===== config.mk =====
export PLATFORM = asap7
export DESIGN_NAME = set_time_ctrl
export DESIGN_NICKNAME = d
export VERILOG_FILES = /design/src/rtl/set_time_ctrl.sv
export SDC_FILE = /design/constraint.sdc
export NUM_CORES = 1
export LEC_CHECK = 0
export ABC_AREA = 0
export BUFFER_PORTS_ARGS = -buffer_cell BUFx2_ASAP7_75t_R
export CAP_MARGIN = 15
export CORE_AREA = 1.5 1.5 6.6 6.8
export CORNER = WC
export DETAILED_ROUTE_END_ITERATION = 8
export DIE_AREA = 0 0 8.1 8.3
export PLACE_DENSITY = 0.75
export SLEW_MARGIN = 25
export SYNTH_ARGS = -nofsm -noshare
export SYNTH_HDL_FRONTEND = slang
export SYNTH_SLANG_ARGS = --single-unit

===== constraint.sdc =====
# times in ps, capacitances in fF
create_clock -name clk -period 574 [get_ports clk]
set_input_delay 57.4 -clock clk [delete_from_list [all_inputs] [get_ports clk]]
set_output_delay 57.4 -clock clk [all_outputs]
set_load 1 [all_outputs]

===== src/rtl/set_time_ctrl.sv =====
// Set-time screen controller: maps debounced up/down/confirm presses to max_time and locks it for the match.
// Define SET_TIME_AUTO_REPEAT_EN to enable hold-to-repeat stepping in SET mode.
module set_time_ctrl #(
  parameter int STEP          = 5,
  parameter int MIN_TIME      = 30,
  parameter int MAX_TIME      = 255,
  parameter int DEFAULT_TIME  = 60,
  parameter int HOLD_DELAY    = 50000000,
  parameter int REPEAT_PERIOD = 10000000
) (
  input  logic       clk,
  input  logic       reset_n,
  input  logic       btn_up,
  input  logic       btn_down,
  input  logic       btn_confirm,
  input  logic       unlock,
  output logic [7:0] max_time,
  output logic       locked,
  output logic       start
);

  // state     | meaning
  // ST_SET    | value editable with up/down, confirm locks and starts the match
  // ST_LOCKED | match running, value frozen until unlock
  typedef enum logic [0:0] {ST_SET, ST_LOCKED} state_t;

  if (STEP < 1 || STEP > 255 || MIN_TIME < 0 || MIN_TIME > DEFAULT_TIME ||
      DEFAULT_TIME > MAX_TIME || MAX_TIME > 255 || HOLD_DELAY < 1 || REPEAT_PERIOD < 1) begin : g_param_check
    $error("set_time_ctrl: illegal parameter set");
  end

  state_t     state_q, state_d;
  logic [7:0] time_q, time_d;
  logic       start_q, start_d;
  logic       up_prev_q, down_prev_q, confirm_prev_q;
  logic       up_press, down_press, confirm_press;
  logic [8:0] time_sum;
  logic [7:0] time_inc, time_dec;

`ifdef SET_TIME_AUTO_REPEAT_EN
  localparam int RPT_MAX = (HOLD_DELAY > REPEAT_PERIOD) ? HOLD_DELAY : REPEAT_PERIOD;
  localparam int CNT_W   = $clog2(RPT_MAX + 1);

  logic [CNT_W-1:0] rpt_cnt_q, rpt_cnt_d;
  logic             rpt_act_q, rpt_act_d;
`endif

  assign up_press      = btn_up & ~up_prev_q;
  assign down_press    = btn_down & ~down_prev_q;
  assign confirm_press = btn_confirm & ~confirm_prev_q;

  // Saturating step results, computed 9 bits wide so neither end can wrap.
  always_comb begin
    time_sum = {1'b0, time_q} + 9'(STEP);
    time_inc = (time_sum > 9'(MAX_TIME)) ? 8'(MAX_TIME) : time_sum[7:0];
    time_dec = ({1'b0, time_q} < 9'(MIN_TIME + STEP)) ? 8'(MIN_TIME) : (time_q - 8'(STEP));
  end

  always_comb begin
    state_d = state_q;
    time_d  = time_q;
    start_d = 1'b0;
`ifdef SET_TIME_AUTO_REPEAT_EN
    rpt_cnt_d = rpt_cnt_q;
    rpt_act_d = 1'b0;
`endif
    case (state_q)
      ST_SET: begin
        if (confirm_press) begin
          state_d = ST_LOCKED;
          start_d = 1'b1;
        end else if (!(btn_up && btn_down)) begin
          if (up_press) begin
            time_d = time_inc;
          end else if (down_press) begin
            time_d = time_dec;
          end
`ifdef SET_TIME_AUTO_REPEAT_EN
          // Down-counter runs only while the button that armed it stays the only one held.
          if (up_press || down_press) begin
            rpt_act_d = 1'b1;
            rpt_cnt_d = CNT_W'(HOLD_DELAY - 1);
          end else if (rpt_act_q && (btn_up || btn_down)) begin
            rpt_act_d = 1'b1;
            if (rpt_cnt_q == '0) begin
              time_d    = btn_up ? time_inc : time_dec;
              rpt_cnt_d = CNT_W'(REPEAT_PERIOD - 1);
            end else begin
              rpt_cnt_d = rpt_cnt_q - 1'b1;
            end
          end
`endif
        end
      end
      ST_LOCKED: begin
        if (unlock) begin
          state_d = ST_SET;
        end
      end
      default: begin
        state_d = ST_SET;
      end
    endcase
`ifdef SET_TIME_AUTO_REPEAT_EN
    if (!rpt_act_d) begin
      rpt_cnt_d = '0;
    end
`endif
  end

  // Previous samples reset high so a button held through reset needs a fresh press.
  always_ff @(posedge clk) begin
    if (!reset_n) begin
      state_q        <= ST_SET;
      time_q         <= 8'(DEFAULT_TIME);
      start_q        <= 1'b0;
      up_prev_q      <= 1'b1;
      down_prev_q    <= 1'b1;
      confirm_prev_q <= 1'b1;
    end else begin
      state_q        <= state_d;
      time_q         <= time_d;
      start_q        <= start_d;
      up_prev_q      <= btn_up;
      down_prev_q    <= btn_down;
      confirm_prev_q <= btn_confirm;
    end
  end

`ifdef SET_TIME_AUTO_REPEAT_EN
  always_ff @(posedge clk) begin
    if (!reset_n) begin
      rpt_cnt_q <= '0;
      rpt_act_q <= 1'b0;
    end else begin
      rpt_cnt_q <= rpt_cnt_d;
      rpt_act_q <= rpt_act_d;
    end
  end
`endif

  assign max_time = time_q;
  assign locked   = (state_q == ST_LOCKED);
  assign start    = start_q;

endmodule


==> results of run 1 <==
## report_power, final
part	internal (mW)	total (mW)	switching, mW
sequential	0.0223	0.0238	0.00151
combinational	0.00529	0.0112	0.00573
clock	0.00550	0.0127	0.00723
## placed cells by master (no fill, tap or decap)
cell / n
NOR2x1: 3
AO21x1: 10
OR2x2: 1
AOI211x1: 2
AO22x1: 1
OR4x2: 1
OA21x2: 5
AND4x2: 1
NOR3x1: 2
AND2x2: 8
OAI21x1: 6
OA211x2: 3
AND3x1: 9
AOI22x1: 1
OR3x1: 4
BUFx2: 19
INVx1: 15
AND4x1: 2
AO221x1: 1
DFFHQNx1: 13
AO32x1: 4
XNOR2x2: 2
AOI21x1: 4
NAND2x1: 7
## sequential cells by signal, indices dropped and copies added, names as in the netlist
signal	count
max_time	8
start	1
down_prev_q	1
up_prev_q	1
confirm_prev_q	1
locked	1
## Yosys cell counts (3+ instances only)
cell	n
OR3x1	4
AOI21x1	4
NOR2x1	3
AND3x1	9
OA21x2	5
DFFHQNx1	13
AND2x2	8
NAND2x1	7
AO32x1	4
INVx1	15
BUFx6f	4
OA211x2	3
OAI21x1	6
AO21x1	10
## final cells by class
class	count	area, sq um	share of cell area (%)
Tap cell	38	1.11	7.41
Clock buffer	4	0.292	1.95
Timing Repair Buffer	15	1.09	7.31
Sequential cell	13	3.79	25.3
Inverter	15	0.656	4.39
Multi-Input combinational cell	77	8.02	53.6
## through the flow
stage               setup slack [ps]  instance area [sq um]
detailed placement               164                   14.7
floorplan                        181                   13.3
finish                           160                   15.0
global placement                 173                   14.7
CTS                              162                   15.0
global route                     151                   15.0
## worst paths after layout
check / start / end / slack [ps] / depth (start not counted)
worst max-delay path: max_time[3] / max_time[3] / 160 / 5
worst min register to register: confirm_prev_q / start / 89 / 1
worst min-delay path: btn_down / down_prev_q / 23 / 3
worst max register to register: max_time[3] / max_time[3] / 160 / 5
## kinds of logic after synthesis
family | after synthesis | share of synthesized area [%]
xor+xnor | 2 | 2.41
compound gates | 37 | 31.2
simple gates | 38 | 26.8
flops | 13 | 28.5
buf+inv | 22 | 11.1
## routing by layer
layer	track usage, %	up-vias
M7	0	-
M6	0	0
M5	2.06	0
M4	1.68	13
M3	8.86	58
M2	10.6	555
M1	-	414
## worst max-delay path: stages (launching register included)
cell and delay (ps):
DFFHQNx1 131, OR4x2 94, OR3x1 64, AND2x2 42, AO32x1 48, AOI21x1 18
==> run summary, run 1 <==
Slew Viols, Final = 0
syn nets = 118
I/O Buffers = 15
drt first pass iters = 2
synthesized cell area = 13.3 sq um
setup violators final = 0
WL M2 = 103 um
first-pass GRT wire length = 418 um
Yosys cell types = 26
Slew @ Worst Pin = 127 ps
H-tree Lvls = 1
io pins = 16
gpl congestion = 0.500
Tot Pwr = 0.0477 mW
cts hold-fix bufs = 0
register area share after synthesis = 28.5%
Die H = 8.30 um
Clock Skew = 4.72 ps
Arrival @ worst endpoint = 461 ps
HP Class = primary input to flip-flop
post-CTS sizing = 0
Synth async-reset ratio = 0%
share of cells above drive strength 1 = 32.3%
Leakage Power = 182 nW
Syn-to-layout area delta = 12.6%
Post-CTS Setup Bufs = 0
n_diodes = 0
kind of critical path = flip-flop to flip-flop
DRC = 0
Synth top area share = 28.5%
CTS Sinks = 13
total CTS buffers = 3
M4 wire len = 23 um
GRT Total Usage = 4.75%
Worst VDD drop = 1450 uV
max_cap viols = 0
non-filler cells, final = 162
CTS Buffer Depth = 2
dpl hpwl = 187 um
initial core utilization = 51.0%
post-placement cell count = 158
#FFs+latches synth = 13
uppermost layer routed = M5
Slew headroom = 60.5%
Tcrit/Tclk final = 72.1%
Power Density = 3190 mW/mm^2
crit-path max FO = 10
gr ovfl total = 0
status = finished clean
Yosys top cell by area = DFFHQNx1
antenna viol nets, final = 0
WL final = 255 um
Worst Setup End Kind = flip-flop
Reg clk slew, reported paths = 40 ps
worst hold margin = 23.3 ps
Via Count = 1040
via density per instance = 6.42
YS warnings = 1
Util after Layout = 57.4%
routed length per instance = 1.57 um
core area = 26.0 sq um
setup TNS = 0 ps
mean post-synth cell area = 0.119 sq um
min Tclk post-route = 414 ps
vias in the first global route = 970
initial detailed-routing violation count = 39
CP startpoint kind = flip-flop
fmax = 2.42 GHz
Top FF cell, synth = DFFHQNx1
Layout Nets = 131
pin count of the biggest net entering global routing = 15
fillers = 152
Hold Violations, Final = 0
RSZ-0062 raised after global routing = no
M3 wire len = 118 um
full die area = 67.2 sq um
CTS tree = done
Root Driver = BUFx2
FP Rows = 19
die width = 8.10 um
Worst-Skew Late Latency = 63 ps
post-synthesis cell count = 112
Synth area leaders = DFFHQNx1 (29%), AO21x1 (6.6%), AND3x1 (5.9%), AND2x2 (5.3%), OAI21x1 (5.3%)
CP required = 622 ps
No activity file was read; power rests on OpenSTA's default activity.
==> inputs of run 2 (changes only) <==
--- a/config.mk
+++ b/config.mk
@@ -8,11 +8,11 @@
 export ABC_AREA = 0
 export BUFFER_PORTS_ARGS = -buffer_cell BUFx2_ASAP7_75t_R
 export CAP_MARGIN = 15
-export CORE_AREA = 1.5 1.5 6.6 6.8
+export CORE_AREA = 1.5 1.5 6.8 7
 export CORNER = WC
 export DETAILED_ROUTE_END_ITERATION = 8
-export DIE_AREA = 0 0 8.1 8.3
-export PLACE_DENSITY = 0.75
+export DIE_AREA = 0 0 8.3 8.5
+export PLACE_DENSITY = 0.74
 export SLEW_MARGIN = 25
 export SYNTH_ARGS = -nofsm -noshare
 export SYNTH_HDL_FRONTEND = slang
==> constraint.sdc (replaced) <==
# times in ps, capacitances in fF
create_clock -name clk -period 350 [get_ports clk]
set_input_delay 35 -clock clk [delete_from_list [all_inputs] [get_ports clk]]
set_output_delay 35 -clock clk [all_outputs]
set_load 1 [all_outputs]
==> run 2 against run 1 <==
The run now ends with negative setup slack unresolved. Sequential share of layout area decreased by 2.8 points. Fmax grew 16%. Sequential power grew 58%. Clock-buffer cell count is the same. Combinational power rose by 110%. Critical path depth stayed put. Clock skew up 0.14 ps. Register-to-register slack got worse by 170 ps. Cell count grew 14%. Non-clock buffer count rose by 23. Global-route usage grew 0.10 points. Largest cell class unchanged. Highest routed layer unchanged.
==> run summary, run 2 (synthesized netlist as in run 1, its figures left out) <==
Reg clk slew, reported paths = 40 ps
max reg flops = 8
Slew Viols, Final = 0
FF/Latch Area = 3.79 sq um
Slew @ Worst Pin = 111 ps
gpl congestion = 0.523
Worst Setup End Kind = flip-flop
Worst VDD drop = 1880 uV
die width = 8.30 um
DRC = 0
CTS tree = done
core area = 26.9 sq um
Leakage Power = 227 nW
share of cells above drive strength 1 = 43.5%
vias in the first global route = 1017
worst setup margin = -6.21 ps
failing checks = negative setup slack
HP Class = primary input to flip-flop
Hold Violations, Final = 0
min Tclk post-route = 356 ps
Multi-input gate area = 8.03 sq um
Root Driver = BUFx2
GRT Total Usage = 4.85%
I/O Buffers = 15
Slew headroom = 65.4%
n_diodes = 0
crit-path max FO = 4
total CTS buffers = 3
via density per instance = 6.12
Via Count = 1133
dpl hpwl = 212 um
FP Rows = 19
WL final = 265 um
Util after Layout = 62.7%
Power Density = 5260 mW/mm^2
Worst-Skew Late Latency = 62 ps
CP startpoint kind = flip-flop
Tot Pwr = 0.0886 mW
reg2reg setup slack = -6 ps
io pins = 16
first-pass GRT wire length = 449 um
most frequent cells in the layout = BUFx2 (37), INVx1 (15), DFFHQNx1 (13)
Syn-to-layout area delta = 26.8%
gr ovfl total = 0
status = complete, but fails checks
CTS Sinks = 13
RSZ-0062 raised after global routing = yes
fmax = 2.81 GHz
initial detailed-routing violation count = 32
commonest non-fill, non-tap cell in the layout = BUFx2
Tcrit/Tclk final = 102%
Arrival @ worst endpoint = 398 ps
H-tree Lvls = 1
max_cap viols = 0
Layout Nets = 154
kind of critical path = flip-flop to flip-flop
antenna viol nets, final = 0
Clock Skew = 4.86 ps
drt first pass iters = 2
fillers = 147
Die H = 8.50 um
routed length per instance = 1.43 um
CTS Buffer Depth = 2
CP required = 392 ps
full die area = 70.6 sq um
setup violators final = 3
initial core utilization = 49.4%
pin count of the biggest net entering global routing = 15
==> run 2: changes by cell type in the layout (fill, tap and decap cells not counted), sizes merged <==
cell	previous run	this run
BUF	19	42
==> run 2: where the power goes <==
group | total, mW | switching (mW) | internal, mW
combinational | 0.0231 | 0.0115 | 0.0114
clock | 0.0279 | 0.0117 | 0.0162
sequential | 0.0376 | 0.00108 | 0.0365
==> run 2: worst max-delay path, stage by stage (launching register included) <==
cell and delay [ps]:
DFFHQNx1 97, OR4x2 76, OR3x1 57, AND2x2 41
AO32x1 47, AOI21x1 18
==> run 2: area by class of cell <==
cell class,instances,area share (%)
clock buffer,4,2.51
inverter,15,3.90
multi-input combinational,77,47.7
sequential,13,22.5
tap,38,6.58
timing repair buffer,38,16.8
==> run 2: routing by layer <==
layer	wire length (um)	track usage, %	vias to the layer above
M7	0	0	-
M6	0	0	0
M5	11	1.77	0
M4	18	1.41	14
M3	128	9.60	53
M2	106	10.8	606
M1	-	-	460
==> run 2: per-stage QoR <==
stage          setup TNS (ps)  worst slack [ps]  cell area [sq um]  hold slack, ps  cells
2_1_floorplan            -148             -41.2               13.4            40.2    112
5_1_grt                 -51.6             -15.9               16.8            5.36    185
3_5_place_dp            -12.1             -5.30               16.0            74.1    176
6_report                -16.8             -6.21               16.8            7.73    185
3_3_place_gp            -4.36             -2.42               16.0            73.8    176
4_1_cts                 -12.2             -6.45               16.6           0.328    182
==> run 2: timing repair <==
item / CTS / global route
endpoints found under the setup margin: 3 / 6
setup buffers: 1 / 2
pin swaps: 4 / 3
gates resized for setup: 0 / 4
hold buffers: 1 / 1
endpoints found under the hold margin: 1 / 1
==> run 2: path summary, 6_finish.rpt <==
path,startpoint,end,cells past startpoint
worst max-delay path,max_time[5],max_time[3],5
worst max register to register,max_time[5],max_time[3],5
worst min-delay path,btn_up,up_prev_q,3
worst min register to register,locked,start,1
==> inputs of run 3 (changes only) <==
--- a/config.mk
+++ b/config.mk
@@ -12,7 +12,8 @@
 export CORNER = WC
 export DETAILED_ROUTE_END_ITERATION = 8
 export DIE_AREA = 0 0 8.3 8.5
-export PLACE_DENSITY = 0.74
+export PLACE_DENSITY = 0.72
+export RECOVER_POWER = 100
 export SLEW_MARGIN = 25
 export SYNTH_ARGS = -nofsm -noshare
 export SYNTH_HDL_FRONTEND = slang
==> run 3 against run 2 <==
The flow still finishes with violations (negative setup slack). Register-to-register slack got worse by 2 ps. Highest routed layer unchanged. Clock skew fell by 0.32 ps. Clock-buffer cell count did not move. First-iteration DRC count rose by 66%. Largest power group unchanged. Die area did not move.
==> run summary, run 3 (synthesized netlist as in run 1, its figures left out) <==
status = complete, but fails checks
failing checks = negative setup slack
FF/Latch Area = 3.79 sq um
min Tclk post-route = 358 ps
DRC = 0
GRT M2 Usage = 11.3%
gr ovfl total = 0
Tcrit/Tclk final = 102%
setup violators final = 4
Reg clk slew, reported paths = 40 ps
CP startpoint kind = flip-flop
Global Route M4 Usage = 1.76%
CP required = 397 ps
die width = 8.30 um
crit-path max FO = 4
Placement Setup Slack = -7.58 ps
max_cap viols = 0
antenna viol nets, final = 0
Tot Pwr = 0.0893 mW
worst min-delay path startpoint = btn_up
Syn-to-layout area delta = 27.7%
hold depth = 3
Root Driver = BUFx2
CTS tree = done
Slew Viols, Final = 0
initial detailed-routing violation count = 53
Via Count = 1117
FP Rows = 19
r2r startpoint = max_time[6]
Worst-Skew Late Latency = 63 ps
core area = 26.9 sq um
fmax = 2.79 GHz
pin count of the biggest net entering global routing = 15
Power Density = 5270 mW/mm^2
Layout Nets = 156
Slew headroom = 62.8%
CTS Buffer Depth = 2
io pins = 16
most frequent cells in the layout = BUFx2 (40), INVx1 (15), DFFHQNx1 (13)
CTS Sinks = 13
fillers = 154
reg-to-reg critical path endpoint = max_time[3]
Clock Skew = 4.55 ps
Slew @ Worst Pin = 119 ps
GRT busiest layer = M2
M3 GRT Util = 9.88%
WL final = 271 um
initial core utilization = 49.4%
first-pass GRT wire length = 461 um
Multi-input gate area = 8.02 sq um
reg2reg setup slack = -8 ps
Die H = 8.50 um
H-tree Lvls = 1
GRT Total Usage = 5.07%
routed length per instance = 1.45 um
Arrival @ worst endpoint = 405 ps
drt first pass iters = 3
post-placement cell count = 174
commonest non-fill, non-tap cell in the layout = BUFx2
RSZ-0062 raised after global routing = yes
total CTS buffers = 3
Worst VDD drop = 2110 uV
HP Class = primary input to flip-flop
Hold Violations, Final = 0
Leakage Power = 228 nW
kind of critical path = flip-flop to flip-flop
max reg flops = 8
R2R cell count = 5
Worst Hold Endpoint = up_prev_q
gpl congestion = 0.499
worst setup margin = -8.02 ps
non-filler cells, final = 187
full die area = 70.6 sq um
via density per instance = 5.97
share of cells above drive strength 1 = 43.6%
I/O Buffers = 15
vias in the first global route = 1039
dpl hpwl = 214 um
Worst Setup End Kind = flip-flop
n_diodes = 0
## run 3: cell count changes in the layout (fill, tap and decap cells not counted), sizes merged
cell and delta:
BUF +2
## run 3: per-stage QoR
stage | hold WS [ps] | TNS, ps | utilization [%] | cell area (sq um)
3_3_place_gp | 73.5 | -6.16 | 59.0 | 15.9
6_report | 6.47 | -22.7 | 63.1 | 17.0
2_1_floorplan | 40.2 | -148 | - | 13.4
3_5_place_dp | 74.6 | -18.7 | 59.0 | 15.9
5_1_grt | 3.95 | -71.6 | 63.1 | 17.0
4_1_cts | 0.247 | -10.7 | 61.7 | 16.6
## run 3: area by class of cell
| type | count | share of cell area [%] |
|---|---|---|
| clock buffer | 4 | 2.49 |
| tap | 38 | 6.53 |
| timing repair buffer | 40 | 17.5 |
| multi-input combinational | 77 | 47.3 |
| sequential | 13 | 22.4 |
| inverter | 15 | 3.87 |
## run 3: worst max-delay path: stages (launching register included)
cell      delay, ps
DFFHQNx1        100
OR4x2            78
OR3x1            58
AND2x2           41
AO32x1           47
AOI21x1          18
## run 3: worst max-delay path by stage
stage	start	to	slack, ps	depth (start not counted)
floorplan	max_time[6]	max_time[0]	-41	7
global placement	max_time[6]	max_time[3]	-3	5
detailed placement	max_time[6]	max_time[3]	-8	5
CTS	max_time[3]	max_time[1]	-4	6
global route	max_time[5]	max_time[3]	-19	5
finish	max_time[6]	max_time[3]	-8	5
## run 3: metal layers
layer / wire length [um] / vias to the layer above
M1: - / 464
M2: 107 / 579
M3: 131 / 61
M4: 23 / 13
M5: 9 / 0
M6: 0 / 0
M7: 0 / -
## run 3: power breakdown
group	switching (mW)	leakage, nW	internal, mW	total [mW]
clock	0.0121	7.07	0.0162	0.0283
combinational	0.0116	182	0.0116	0.0235
sequential	0.00106	38.9	0.0365	0.0376
total	0.0248	228	0.0643	0.0893
## run 3: what timing repair did
item,CTS,global route
pin swaps,4,4
setup buffers,3,4
hold endpoints to repair,1,2
endpoints found under the setup margin,4,6
gates resized for setup,0,3
hold buffers,1,1
